===== src/rtl/controller_sra_if.sv =====
`default_nettype none
// ============================================================================
// Module      : controller_sra_if
// Description : Start/Done handshake, captured operation fields and the
//               datapath control lines of the SRA sequencer.
// Revision    : 1.0  initial release
// ============================================================================
interface controller_sra_if #(
    parameter int ITER_W = 3
) ();
    // System-facing request and operation fields
    logic              Start;
    logic [1:0]        Au1Op;
    logic [1:0]        Au2Op;
    logic              OpSel;
    logic              ResSel;
    logic              WbSel;
    logic [ITER_W-1:0] Iter;
    // Datapath control lines
    logic              In;
    logic [1:0]        Bus2;
    logic              AU1_Bus3;
    logic              AU1_Bus4;
    logic [1:0]        Bus5;
    logic [1:0]        Bus7;
    logic [4:0]        LR;
    logic [3:0]        Opcode;
    logic              Done;
    logic              Busy;

    // Requester side: drives the request, observes the control word
    modport master (
        output Start, Au1Op, Au2Op, OpSel, ResSel, WbSel, Iter,
        input  In, Bus2, AU1_Bus3, AU1_Bus4, Bus5, Bus7, LR, Opcode, Done, Busy
    );

    // Controller side
    modport slave (
        input  Start, Au1Op, Au2Op, OpSel, ResSel, WbSel, Iter,
        output In, Bus2, AU1_Bus3, AU1_Bus4, Bus5, Bus7, LR, Opcode, Done, Busy
    );
endinterface
`default_nettype wire


===== src/rtl/controller_sra.sv =====
`default_nettype none
// ============================================================================
// Module      : controller_sra
// Description : Moore control FSM for the SRA datapath. Sequences
//               load -> AU1 (with optional writeback iterations) -> AU2 ->
//               result, behind a level Start/Done handshake.
// Revision    : 1.0  initial release
// ============================================================================
module controller_sra #(
    parameter int ITER_W = 3
) (
    input  wire logic           clk,
    input  wire logic           rst_n,
    controller_sra_if.slave     bus
);

    typedef enum logic [2:0] {
        S_IDLE   = 3'd0,
        S_LOAD   = 3'd1,
        S_EXEC1  = 3'd2,
        S_LATCH1 = 3'd3,
        S_WB     = 3'd4,
        S_EXEC2  = 3'd5,
        S_LATCH2 = 3'd6,
        S_DONE   = 3'd7
    } state_t;

    state_t            state_q,  state_d;
    logic [ITER_W-1:0] cnt_q,    cnt_d;
    logic [1:0]        au1op_q,  au1op_d;
    logic [1:0]        au2op_q,  au2op_d;
    logic              opsel_q,  opsel_d;
    logic              ressel_q, ressel_d;
    logic              wbsel_q,  wbsel_d;

    logic              w_in;
    logic [1:0]        w_bus2;
    logic              w_au1_bus3;
    logic              w_au1_bus4;
    logic [1:0]        w_bus5;
    logic [1:0]        w_bus7;
    logic [4:0]        w_lr;
    logic [3:0]        w_opcode;
    logic              w_done;
    logic              w_busy;

    // State, iteration counter and captured operation fields
    always_ff @(posedge clk or negedge rst_n) begin
        if (!rst_n) begin
            state_q  <= S_IDLE;
            cnt_q    <= '0;
            au1op_q  <= '0;
            au2op_q  <= '0;
            opsel_q  <= 1'b0;
            ressel_q <= 1'b0;
            wbsel_q  <= 1'b0;
        end else begin
            state_q  <= state_d;
            cnt_q    <= cnt_d;
            au1op_q  <= au1op_d;
            au2op_q  <= au2op_d;
            opsel_q  <= opsel_d;
            ressel_q <= ressel_d;
            wbsel_q  <= wbsel_d;
        end
    end

    // Next-state logic; fields are captured only when leaving IDLE
    always_comb begin
        state_d  = state_q;
        cnt_d    = cnt_q;
        au1op_d  = au1op_q;
        au2op_d  = au2op_q;
        opsel_d  = opsel_q;
        ressel_d = ressel_q;
        wbsel_d  = wbsel_q;
        case (state_q)
            S_IDLE: begin
                if (bus.Start) begin
                    au1op_d  = bus.Au1Op;
                    au2op_d  = bus.Au2Op;
                    opsel_d  = bus.OpSel;
                    ressel_d = bus.ResSel;
                    wbsel_d  = bus.WbSel;
                    cnt_d    = bus.Iter;
                    state_d  = S_LOAD;
                end
            end
            S_LOAD:   state_d = S_EXEC1;
            S_EXEC1:  state_d = S_LATCH1;
            S_LATCH1: state_d = (cnt_q != '0) ? S_WB : S_EXEC2;
            S_WB: begin
                // WB is only entered with a non-zero count; the guard keeps
                // the counter from ever wrapping regardless.
                if (cnt_q != '0) begin
                    cnt_d = cnt_q - ITER_W'(1);
                end
                state_d = S_EXEC1;
            end
            S_EXEC2:  state_d = S_LATCH2;
            S_LATCH2: state_d = S_DONE;
            S_DONE:   state_d = bus.Start ? S_DONE : S_IDLE;
            default:  state_d = S_IDLE;
        endcase
    end

    // Control word decoded purely from registered state
    always_comb begin
        w_in       = 1'b0;
        w_bus2     = 2'b00;
        w_au1_bus3 = 1'b0;
        w_au1_bus4 = 1'b0;
        w_bus5     = 2'b00;
        w_bus7     = 2'b00;
        w_lr       = 5'b00000;
        w_done     = 1'b0;
        w_busy     = (state_q != S_IDLE);
        w_opcode   = (state_q != S_IDLE) ? {au2op_q, au1op_q} : 4'b0000;
        case (state_q)
            S_LOAD: begin
                w_in = 1'b1;
                w_lr = 5'b00011;
            end
            S_EXEC1: begin
                w_bus2 = opsel_q ? 2'b10 : 2'b01;
            end
            S_LATCH1: begin
                w_bus2 = opsel_q ? 2'b10 : 2'b01;
                w_bus7 = 2'b01;
                w_lr   = 5'b11100;
            end
            S_WB: begin
                w_bus2     = opsel_q ? 2'b10 : 2'b01;
                w_au1_bus3 = ~wbsel_q;
                w_au1_bus4 = wbsel_q;
                w_lr       = wbsel_q ? 5'b00010 : 5'b00001;
            end
            S_EXEC2: begin
                w_bus5 = ressel_q ? 2'b10 : 2'b01;
            end
            S_LATCH2: begin
                w_bus5 = ressel_q ? 2'b10 : 2'b01;
                w_bus7 = 2'b10;
                w_lr   = 5'b00100;
            end
            S_DONE: begin
                w_done = 1'b1;
            end
            default: begin
                w_in = 1'b0;
            end
        endcase
    end

    assign bus.In       = w_in;
    assign bus.Bus2     = w_bus2;
    assign bus.AU1_Bus3 = w_au1_bus3;
    assign bus.AU1_Bus4 = w_au1_bus4;
    assign bus.Bus5     = w_bus5;
    assign bus.Bus7     = w_bus7;
    assign bus.LR       = w_lr;
    assign bus.Opcode   = w_opcode;
    assign bus.Done     = w_done;
    assign bus.Busy     = w_busy;

endmodule
`default_nettype wire


===== src/flat_wrapper.sv =====
// flat-port wrapper written by rule: the top's interface ports become plain ports
module controller_sra_flat 
#(
    parameter int ITER_W = 3
)
  (clk, rst_n, bus_Start, bus_Au1Op, bus_Au2Op, bus_OpSel, bus_ResSel, bus_WbSel, bus_Iter, bus_In, bus_Bus2, bus_AU1_Bus3, bus_AU1_Bus4, bus_Bus5, bus_Bus7, bus_LR, bus_Opcode, bus_Done, bus_Busy);
  controller_sra_if #(.ITER_W(ITER_W)) bus_i ();
  input  wire logic clk;
  input  wire logic rst_n;
  input wire logic [$bits(bus_i.Start)-1:0] bus_Start;
  input wire logic [$bits(bus_i.Au1Op)-1:0] bus_Au1Op;
  input wire logic [$bits(bus_i.Au2Op)-1:0] bus_Au2Op;
  input wire logic [$bits(bus_i.OpSel)-1:0] bus_OpSel;
  input wire logic [$bits(bus_i.ResSel)-1:0] bus_ResSel;
  input wire logic [$bits(bus_i.WbSel)-1:0] bus_WbSel;
  input wire logic [$bits(bus_i.Iter)-1:0] bus_Iter;
  output wire logic [$bits(bus_i.In)-1:0] bus_In;
  output wire logic [$bits(bus_i.Bus2)-1:0] bus_Bus2;
  output wire logic [$bits(bus_i.AU1_Bus3)-1:0] bus_AU1_Bus3;
  output wire logic [$bits(bus_i.AU1_Bus4)-1:0] bus_AU1_Bus4;
  output wire logic [$bits(bus_i.Bus5)-1:0] bus_Bus5;
  output wire logic [$bits(bus_i.Bus7)-1:0] bus_Bus7;
  output wire logic [$bits(bus_i.LR)-1:0] bus_LR;
  output wire logic [$bits(bus_i.Opcode)-1:0] bus_Opcode;
  output wire logic [$bits(bus_i.Done)-1:0] bus_Done;
  output wire logic [$bits(bus_i.Busy)-1:0] bus_Busy;
  assign bus_i.Start = bus_Start;
  assign bus_i.Au1Op = bus_Au1Op;
  assign bus_i.Au2Op = bus_Au2Op;
  assign bus_i.OpSel = bus_OpSel;
  assign bus_i.ResSel = bus_ResSel;
  assign bus_i.WbSel = bus_WbSel;
  assign bus_i.Iter = bus_Iter;
  assign bus_In = bus_i.In;
  assign bus_Bus2 = bus_i.Bus2;
  assign bus_AU1_Bus3 = bus_i.AU1_Bus3;
  assign bus_AU1_Bus4 = bus_i.AU1_Bus4;
  assign bus_Bus5 = bus_i.Bus5;
  assign bus_Bus7 = bus_i.Bus7;
  assign bus_LR = bus_i.LR;
  assign bus_Opcode = bus_i.Opcode;
  assign bus_Done = bus_i.Done;
  assign bus_Busy = bus_i.Busy;
  controller_sra #(.ITER_W(ITER_W)) u_core (.clk(clk), .rst_n(rst_n), .bus(bus_i));
endmodule

===== config.mk =====
export PLATFORM = asap7
export DESIGN_NAME = controller_sra_flat
export DESIGN_NICKNAME = d
export VERILOG_FILES = /design/src/rtl/controller_sra_if.sv /design/src/rtl/controller_sra.sv /design/src/flat_wrapper.sv
export SDC_FILE = /design/constraint.sdc
export NUM_CORES = 1
export LEC_CHECK = 0
export BUFFER_PORTS_ARGS = -buffer_cell BUFx2_ASAP7_75t_R
export CORE_AREA = 1 1 5.9 6.1
export CORNER = BC
export CTS_CLUSTER_SIZE = 28
export DETAILED_ROUTE_END_ITERATION = 7
export DIE_AREA = 0 0 6.9 7.1
export PLACE_DENSITY = 0.9
export SYNTH_ARGS = -nofsm -noshare
export SYNTH_HDL_FRONTEND = slang
export SYNTH_SLANG_ARGS = --single-unit

===== constraint.sdc =====
# times in ps, capacitances in fF
create_clock -name clk -period 270 [get_ports clk]
set_input_delay 54 -clock clk [delete_from_list [all_inputs] [get_ports clk]]
set_output_delay 54 -clock clk [all_outputs]
set_load 2 [all_outputs]

==> reports/results.ini, run 1 <==
[run_status]
outcome=complete, no violations

[timing]
setup_viol=0
finalSetupTns_ps=0
fmax_mhz=4220
period_share=0.878
hold_viol_final=0
max-slew-margin-rel=0.835
finalClockSkew_ps=2.01
tightest_slew_ps=52.7
min_period_ps=237
rsz0062_at_grt=false
finalMaxSlewViolations=0

[min_path]
min_path_type=in2async

[setup_path]
required_ps=216
worst_setup_path_start_kind=register
crit_family=buffers and inverters
rr_worst_depth=3
cp_max_fo=12
crit_slowest_cell=DFFASRHQNx1
worstPathArrival_ps=183
critPathKind=reg2out
r2r-start=u_core.state_q[0]$_DFFE_PN0P_
crit_chain=BUFx3 > INVx1 > AND3x1 > OR2x2 > BUFx2
r2r_end=u_core.cnt_q[1]$_DFFE_PN0P_
rrSetupSlack_ps=95
cp-end-kind=output port
cp_slowest_stage_delay_ps=41
path_buf_inv=3

[route]
ant_nets=0
wl_per_cell_um=1.41
dr.pass1.iters=2
wirelength_um=245
first_iter_violations=27
num_vias=981
drc_errors=0
viasPerCell=5.64

[global_routing]
grt_max_degree=17
grt_pass1_wl_um=406
grt_use_total=0.0651
grt_pass1_vias=951
overflow=0

[die]
die_area_sq_um=49.0
core_sq_um=23.6
dieWidth_um=6.90
dieHeight_um=7.10
rows=18
ios=33
initial_core_util=0.510

[synthesis]
synthArstFlopShare=1.00
synth-simple-area-share=0.258
yosysMostFrequentCell=INVx1
synth_seq_cells=13
synth_cell_type_count=24
synthTopCellsByCount=INVx1, DFFASRHQNx1, AO21x1
avgSynthCellArea_sq_um=0.127
yosys_warnings=1
yosysTopAreaCell=DFFASRHQNx1
synth-compound-area-share=0.179
synth_comb_area_leader=simple AND/OR/NAND/NOR gates
netlist_instances=95
synthTopCellsByArea=DFFASRHQNx1, AO21x1, NOR2x1, AND2x2, INVx1
synth_flop_cell=DFFASRHQNx1
synthAdderAreaFrac=0.0109
ys_seq_area_frac=0.409
synth_xor_xnor_area_share=0.0266
syn_area_sq_um=12.1
synth_top_area_share=0.409

[clock_network]
clkLatencyLatePin_ps=31
clk_pin_slew_ps=18
cts_buffers=3
postCtsSetupRepairBufs=0
clockBufferDepth=2
cts_root_buf=BUFx2
cts_tree=built
cts_sinks=13
ctsResizeCount=0
htree_num_levels=1
holdBufCountCts=0

[job]
cap_viol_max_count=0

[cells_and_area]
fillCellCount=134
layout-drive-gt1-share=0.435
fin_nets=152
antennaDiodeCount=0
syn_to_final_growth_pct=30.1
final_util=0.664

[power_and_ir_drop]
powerDensity_nw_per_um2=33700
vdd_drop_max_v=0.0106
p_leak_uw=0.00805

[placement]
post-dp-hpwl_um=196
gp_congestion=0.547
io_buffers=32

-- per-layer routing --
metal | GRT usage | routed length [um]
M7 | 0 | 0
M6 | 0 | 0
M5 | 0.0334 | 11
M4 | 0.0292 | 26
M3 | 0.132 | 124
M2 | 0.125 | 82
-- registers in the layout, summed over array words and instances, names as in the netlist --
| register | count |
|---|---|
| u_core.cnt_q | 3 |
| u_core.state_q | 3 |
| u_core.au1op_q | 2 |
| u_core.au2op_q | 2 |
| u_core.opsel_q | 1 |
| u_core.ressel_q | 1 |
| u_core.wbsel_q | 1 |
-- how the worst max path moves through the flow --
| stage | startpoint | to | slack (ps) | depth (start not counted) |
|---|---|---|---|---|
| CTS | u_core.state_q[1]$_DFFE_PN0P_ | bus_LR[2] | 35 | 4 |
| global placement | u_core.state_q[1]$_DFFE_PN0P_ | bus_LR[2] | 74 | 4 |
| floorplan | u_core.state_q[1]$_DFFE_PN0P_ | bus_LR[2] | 94 | 4 |
| finish | u_core.state_q[2]$_DFFE_PN0P_ | bus_LR[1] | 33 | 5 |
| detailed placement | u_core.state_q[1]$_DFFE_PN0P_ | bus_LR[2] | 71 | 4 |
| global route | u_core.state_q[1]$_DFFE_PN0P_ | bus_LR[2] | 25 | 4 |
-- power by group --
group          total (uW)  leakage (uW)  switching, uW  internal (uW)
Clock                43.6      0.000174           23.9           19.7
Sequential            172       0.00153           44.6            127
Combinational         314       0.00634            144            169
-- through the flow --
stage | hold WS, ps | std cells | total power, uW | cell area (sq um) | setup WS [ps]
finish | 23.5 | 174 | 529 | 15.7 | 32.9
detailed placement | 46.3 | 170 | 487 | 15.4 | 71.3
CTS | 24.7 | 174 | 530 | 15.7 | 35.1
global route | 24.1 | 174 | 546 | 15.7 | 25.4
floorplan | 37.1 | 107 | 424 | 12.6 | 94.4
global placement | 45.7 | 170 | 482 | 15.4 | 74.1
-- cell usage in the layout (no fill, tap or decap), drive strengths merged --
| cell type | instances |
|---|---|
| TIEHI | 13 |
| OA211 | 1 |
| AOI21 | 1 |
| INV | 16 |
| AND3 | 6 |
| AO22 | 1 |
| AND4 | 2 |
| OA21 | 4 |
| DFFASRHQN | 13 |
| OR2 | 3 |
| AO21 | 11 |
| AND2 | 8 |
| XNOR2 | 2 |
| AO32 | 2 |
| BUF | 37 |
| NOR2 | 9 |
| OR3 | 4 |
| NAND2 | 3 |
| MAJ | 1 |
| OA222 | 1 |
-- logic make-up (layout without fill, tap and decap cells) --
| logic type | after synthesis | after routing |
|---|---|---|
| flops | 13 | 13 |
| buf+inv | 22 | 53 |
| simple gates | 35 | 35 |
| fa+ha+maj | 1 | 1 |
| compound gates | 21 | 21 |
| xor+xnor | 2 | 2 |
| other cells | 1 | 13 |
-- final cells by class --
cell class / instances / area, sq um / area share
Clock buffer: 4 / 0.292 / 0.0186
Tie cell: 13 / 0.569 / 0.0362
Tap cell: 36 / 1.05 / 0.0669
Sequential cell: 13 / 4.93 / 0.314
Timing Repair Buffer: 33 / 2.42 / 0.154
Inverter: 16 / 0.714 / 0.0455
Multi-Input combinational cell: 59 / 5.72 / 0.364
(Power assumes the default switching activity.)
==> inputs of run 2 (changes only) <==
--- a/config.mk
+++ b/config.mk
@@ -8,10 +8,12 @@
 export BUFFER_PORTS_ARGS = -buffer_cell BUFx2_ASAP7_75t_R
 export CORE_AREA = 1 1 5.9 6.1
 export CORNER = BC
+export CTS_BUF_LIST = BUFx16f_ASAP7_75t_R
 export CTS_CLUSTER_SIZE = 28
 export DETAILED_ROUTE_END_ITERATION = 7
 export DIE_AREA = 0 0 6.9 7.1
 export PLACE_DENSITY = 0.9
+export RECOVER_POWER = 50
 export SYNTH_ARGS = -nofsm -noshare
 export SYNTH_HDL_FRONTEND = slang
 export SYNTH_SLANG_ARGS = --single-unit
==> run 2 against run 1 <==
Net effect: die area is the same; highest routed layer unchanged; clock-buffer cell count shrank 1; largest power group unchanged; critical endpoint unchanged; non-clock buffer count is the same; first-iteration DRC count shrank 67%; critical path depth is the same.
==> reports/results.ini, run 2 (same netlist as run 1, synthesis figures left out) <==
[route]
num_vias=995
ant_nets=0
drc_errors=0
wirelength_um=252
first_iter_violations=9
wl_per_cell_um=1.45
viasPerCell=5.72
dr.pass1.iters=4

[setup_path]
cpMostUsedCell=BUFx2
cp_max_fo=12
worstPathArrival_ps=183
cp-end-kind=output port
required_ps=216
crit_chain=BUFx2 > INVx1 > AND3x1 > OR2x2 > BUFx2
crit_family=buffers and inverters
crit_slowest_cell=DFFASRHQNx1
cp_slowest_stage_delay_ps=37
rrSetupSlack_ps=68
critPathKind=reg2out
path_buf_inv=3
worst_setup_path_start_kind=register

[cells_and_area]
reg.largest.list=u_core.cnt_q: 3 flops, u_core.state_q: 3 flops
layout-drive-gt1-share=0.420
antennaDiodeCount=0
mostFrequentLayoutCells=BUFx2, INVx1, DFFASRHQNx1, TIEHIx1, AO21x1
syn_to_final_growth_pct=35.8
fin_nets=152
mostFrequentLayoutCell=BUFx2
fillCellCount=128
post-route-cell-area_sq_um=16.4
final_util=0.693

[timing]
hold_viol_final=0
setup_viol=0
rsz0062_at_grt=false
finalSetupTns_ps=0
min_period_ps=237
fmax_mhz=4230
finalMaxSlewViolations=0
period_share=0.876
finalClockSkew_ps=0.970
tightest_slew_ps=97.0
max-slew-margin-rel=0.697

[clock_network]
clockBufferDepth=2
cts_root_buf=BUFx16f
htree_num_levels=1
cts_buffers=3
cts_sinks=13
postCtsSetupRepairBufs=0
holdBufCountCts=0
clkLatencyLatePin_ps=27
ctsResizeCount=0
cts_tree=built
clk_pin_slew_ps=7

[power_and_ir_drop]
comb_power_share=0.504
total_power_uw=620
powerDensity_nw_per_um2=37900
intPower_uw=398
vdd_drop_max_v=0.0128
swShare=0.358
p_leak_uw=0.00883
pwr-share-seq=0.279
p_sw_uw=222
pwr-share-clk=0.217

[global_routing]
grt_pass1_wl_um=420
overflow=0
grt_pass1_vias=955
grt_max_degree=17
grt_use_total=0.0672

[die]
rows=18
dieWidth_um=6.90
ios=33
initial_core_util=0.510
die_area_sq_um=49.0
dieHeight_um=7.10
core_sq_um=23.6

[job]
cap_viol_max_count=0

[placement]
post-dp-hpwl_um=196
gp_congestion=0.547
placed_area_sq_um=15.4
io_buffers=32

[min_path]
min_path_type=in2async

[run_status]
outcome=complete, no violations

[run 2: changes by cell type in the layout (fill, tap and decap cells not counted), sizes merged]
cell,previous run,this run
BUF,37,36
INV,16,17
[run 2: final cells by class]
class                   count  area, sq um  share of cell area
multi-input cells          59         5.70               0.348
flip-flops and latches     13         4.93               0.301
repair buffers             33         2.41               0.147
well taps                  36         1.05              0.0641
clock buffers               3        0.962              0.0588
inverters                  16        0.714              0.0436
tie cells                  13        0.569              0.0347
clock inverters             1       0.0437             0.00267
[run 2: layer usage]
layer | routed length, um | track usage
M4 | 28 | 0.0292
M2 | 85 | 0.133
M3 | 126 | 0.137
M5 | 11 | 0.0307
M7 | 0 | 0
M6 | 0 | 0
[run 2: power by group through the flow]
stage	Sequential (uW)	Clock (uW)	Combinational [uW]
after floorplan	160	0	264
after global placement	172	0	309
after detailed placement	173	0	314
after CTS	173	135	316
after global routing	176	139	325
final	173	135	313
[run 2: per-stage QoR]
step	setup slack (ps)	instances	hold slack [ps]
floorplan	94.4	107	37.1
global placement	74.1	170	45.7
detailed placement	71.3	170	46.3
CTS	41.1	174	30.3
global route	28.2	174	30.0
finish	33.4	174	29.9
[run 2: path summary, 6_finish.rpt]
| check | from | end | cells after the start |
|---|---|---|---|
| setup / recovery | u_core.state_q[2]$_DFFE_PN0P_ | bus_LR[1] | 5 |
| hold / removal | rst_n | u_core.cnt_q[0]$_DFFE_PN0P_ | 1 |
| setup reg to reg | u_core.state_q[2]$_DFFE_PN0P_ | u_core.cnt_q[1]$_DFFE_PN0P_ | 4 |
| hold reg to reg | u_core.cnt_q[2]$_DFFE_PN0P_ | u_core.cnt_q[2]$_DFFE_PN0P_ | 1 |
| max in group asynchronous | rst_n | u_core.au1op_q[0]$_DFFE_PN0P_ | 1 |
| min in group clk | bus_Au2Op[0] | u_core.au2op_q[0]$_DFFE_PN0P_ | 2 |
==> inputs of run 3 (changes only) <==
--- a/config.mk
+++ b/config.mk
@@ -5,13 +5,14 @@
 export SDC_FILE = /design/constraint.sdc
 export NUM_CORES = 1
 export LEC_CHECK = 0
+export ABC_AREA = 1
 export BUFFER_PORTS_ARGS = -buffer_cell BUFx2_ASAP7_75t_R
-export CORE_AREA = 1 1 5.9 6.1
+export CORE_AREA = 1 1 6 6.2
 export CORNER = BC
 export CTS_BUF_LIST = BUFx16f_ASAP7_75t_R
 export CTS_CLUSTER_SIZE = 28
 export DETAILED_ROUTE_END_ITERATION = 7
-export DIE_AREA = 0 0 6.9 7.1
+export DIE_AREA = 0 0 7 7.2
 export PLACE_DENSITY = 0.9
 export RECOVER_POWER = 50
 export SYNTH_ARGS = -nofsm -noshare
==> run 3 against run 2 <==
Net effect: register-to-register slack got worse by 45 ps; sequential share of layout area decreased by 1.6 points; die area up 2.9%; non-clock buffer count stayed put; critical endpoint is now bus_Bus2[0]; largest cell class unchanged; largest power group unchanged.
==> reports/results.ini, run 3 <==
[route]
wl_per_cell_um=1.43
first_iter_violations=13
num_vias=978
viasPerCell=5.49
wl_m4_um=28
wirelength_um=254
wl_m2_um=89
drc_errors=0
dr.pass1.iters=3
dr_wl_m3_um=122
ant_nets=0

[power_and_ir_drop]
p_leak_uw=0.00944
powerDensity_nw_per_um2=37900
comb_power_share=0.525
pwr-share-seq=0.270
swShare=0.399
p_sw_uw=262
intPower_uw=394
pwr-share-clk=0.205
vdd_drop_max_v=0.0140

[synthesis]
synth_cell_type_count=20
syn_area_sq_um=12.8
synth-compound-area-share=0.182
yosysTopAreaCell=DFFASRHQNx1
yosys_warnings=1
synthTopCellsByCount=DFFASRHQNx1, INVx1, NAND2x1
avgSynthCellArea_sq_um=0.132
netlist_instances=97
synth-simple-area-share=0.344
synth_flop_cell=DFFASRHQNx1
synth_top_area_share=0.385
synthTopCellsByArea=DFFASRHQNx1, NAND2x1, OA21x2, OAI21x1, NOR2x1
synthAdderAreaFrac=0
synthArstFlopShare=1.00
synth_comb_area_leader=simple AND/OR/NAND/NOR gates
synth_xor_xnor_area_share=0.0125
ys_seq_area_frac=0.385
synth_seq_cells=13

[placement]
gp_congestion=0.487
dp.cells=174
io_buffers=32
post-dp-hpwl_um=207

[timing]
rsz0062_at_grt=false
min_period_ps=250
finalClockSkew_ps=0.993
finalMaxSlewViolations=0
tightest_slew_ps=124
period_share=0.926
finalSetupTns_ps=0
max-slew-margin-rel=0.613
setup_viol=0
fmax_mhz=4000
hold_viol_final=0

[run_status]
outcome=complete, no violations

[global_routing]
grt_pass1_wl_um=440
grt_pass1_vias=994
use_m4=0.0279
grt_use_m3=0.144
overflow=0
grt_max_degree=19
grt-busiest-layer=M3
m2_usage=0.137
grt_use_total=0.0704

[clock_network]
htree_num_levels=1
clockBufferDepth=2
clkLatencyLatePin_ps=27
cts_sinks=13
cts_buffers=3
ctsResizeCount=0
postCtsSetupRepairBufs=0
cts_root_buf=BUFx16f
clk_pin_slew_ps=7
holdBufCountCts=0
cts_tree=built

[setup_path]
worst_setup_path_start_kind=register
r2r-start=u_core.state_q[2]$_DFFE_PN0P_
cp-end-kind=output port
worstPathArrival_ps=196
critPathKind=reg2out
critPathLaunch=u_core.state_q[0]$_DFFE_PN0P_
required_ps=216
cp_max_fo=8
rr_worst_depth=6

[die]
die_area_sq_um=50.4
core_sq_um=24.1
initial_core_util=0.531
dieWidth_um=7
rows=18
dieHeight_um=7.20
ios=33

[job]
cap_viol_max_count=0

[min_path]
min_path_type=in2async

[cells_and_area]
finalNonFillerCells=178
fillCellCount=129
mostFrequentLayoutCell=BUFx2
reg.largest.list=u_core.cnt_q: 3 flops, u_core.state_q: 3 flops
fin_nets=156
antennaDiodeCount=0
mostFrequentLayoutCells=BUFx2, INVx1, NAND2x1
layout-drive-gt1-share=0.401
syn_to_final_growth_pct=35.2

[run 3: worst paths after layout]
kind	end	slack [ps]
worst min register to register	u_core.au2op_q[0]$_DFFE_PN0P_	51
worst max-delay path	bus_Bus2[0]	20
worst min-delay path	u_core.wbsel_q$_DFFE_PN0P_	29
min in group clk	u_core.wbsel_q$_DFFE_PN0P_	41
worst max register to register	u_core.cnt_q[0]$_DFFE_PN0P_	24
max in group asynchronous	u_core.ressel_q$_DFFE_PN0P_	230
[run 3: cell families after synthesis]
group	count (synthesis)
AOI/OAI and AO/OA	22
DFF	13
other	1
buffers and inverters	17
xor gates and xnor gates	1
and+or+nand+nor	43
[run 3: routing by layer]
layer / vias up / share of wire
M5: 0 / 0.055
M1: 378 / -
M4: 16 / 0.11
M7: - / 0
M6: 0 / 0
M2: 511 / 0.35
M3: 73 / 0.48
[run 3: area by class of cell]
| class | instances | area (sq um) | area share |
|---|---|---|---|
| clock buffer | 3 | 0.962 | 0.0556 |
| tap | 36 | 1.05 | 0.0606 |
| timing repair buffer | 33 | 2.42 | 0.140 |
| multi-input combinational | 66 | 6.78 | 0.391 |
| clock inverter | 1 | 0.0437 | 0.00253 |
| inverter | 13 | 0.569 | 0.0328 |
| tie | 13 | 0.569 | 0.0328 |
| sequential | 13 | 4.93 | 0.285 |
[run 3: power groups by stage]
stage | clock network, uW | logic [uW] | registers [uW]
after global routing | 139 | 362 | 180
final | 134 | 345 | 177
after global placement | 0 | 342 | 176
after detailed placement | 0 | 348 | 178
after CTS | 135 | 351 | 177
after floorplan | 0 | 278 | 168
[run 3: metrics by stage]
stage,setup WS [ps],power (uW),cell area [sq um],utilization,hold WS [ps]
after CTS,16.5,663,17.4,0.722,30.2
after floorplan,68.1,446,13.3,-,37.1
after detailed placement,46.3,526,16.4,0.681,49.7
after global routing,10.7,681,17.3,0.717,29.8
after global placement,51.3,518,16.4,0.681,49.6
final,20.1,656,17.3,0.717,29.4
[run 3: worst max-delay path, cell delays in order, from the launching register on]
cell,delay (ps)
DFFASRHQNx1,56
NAND2x2,26
NOR2x1,30
AO21x1,24
AND2x2,15
BUFx2,15
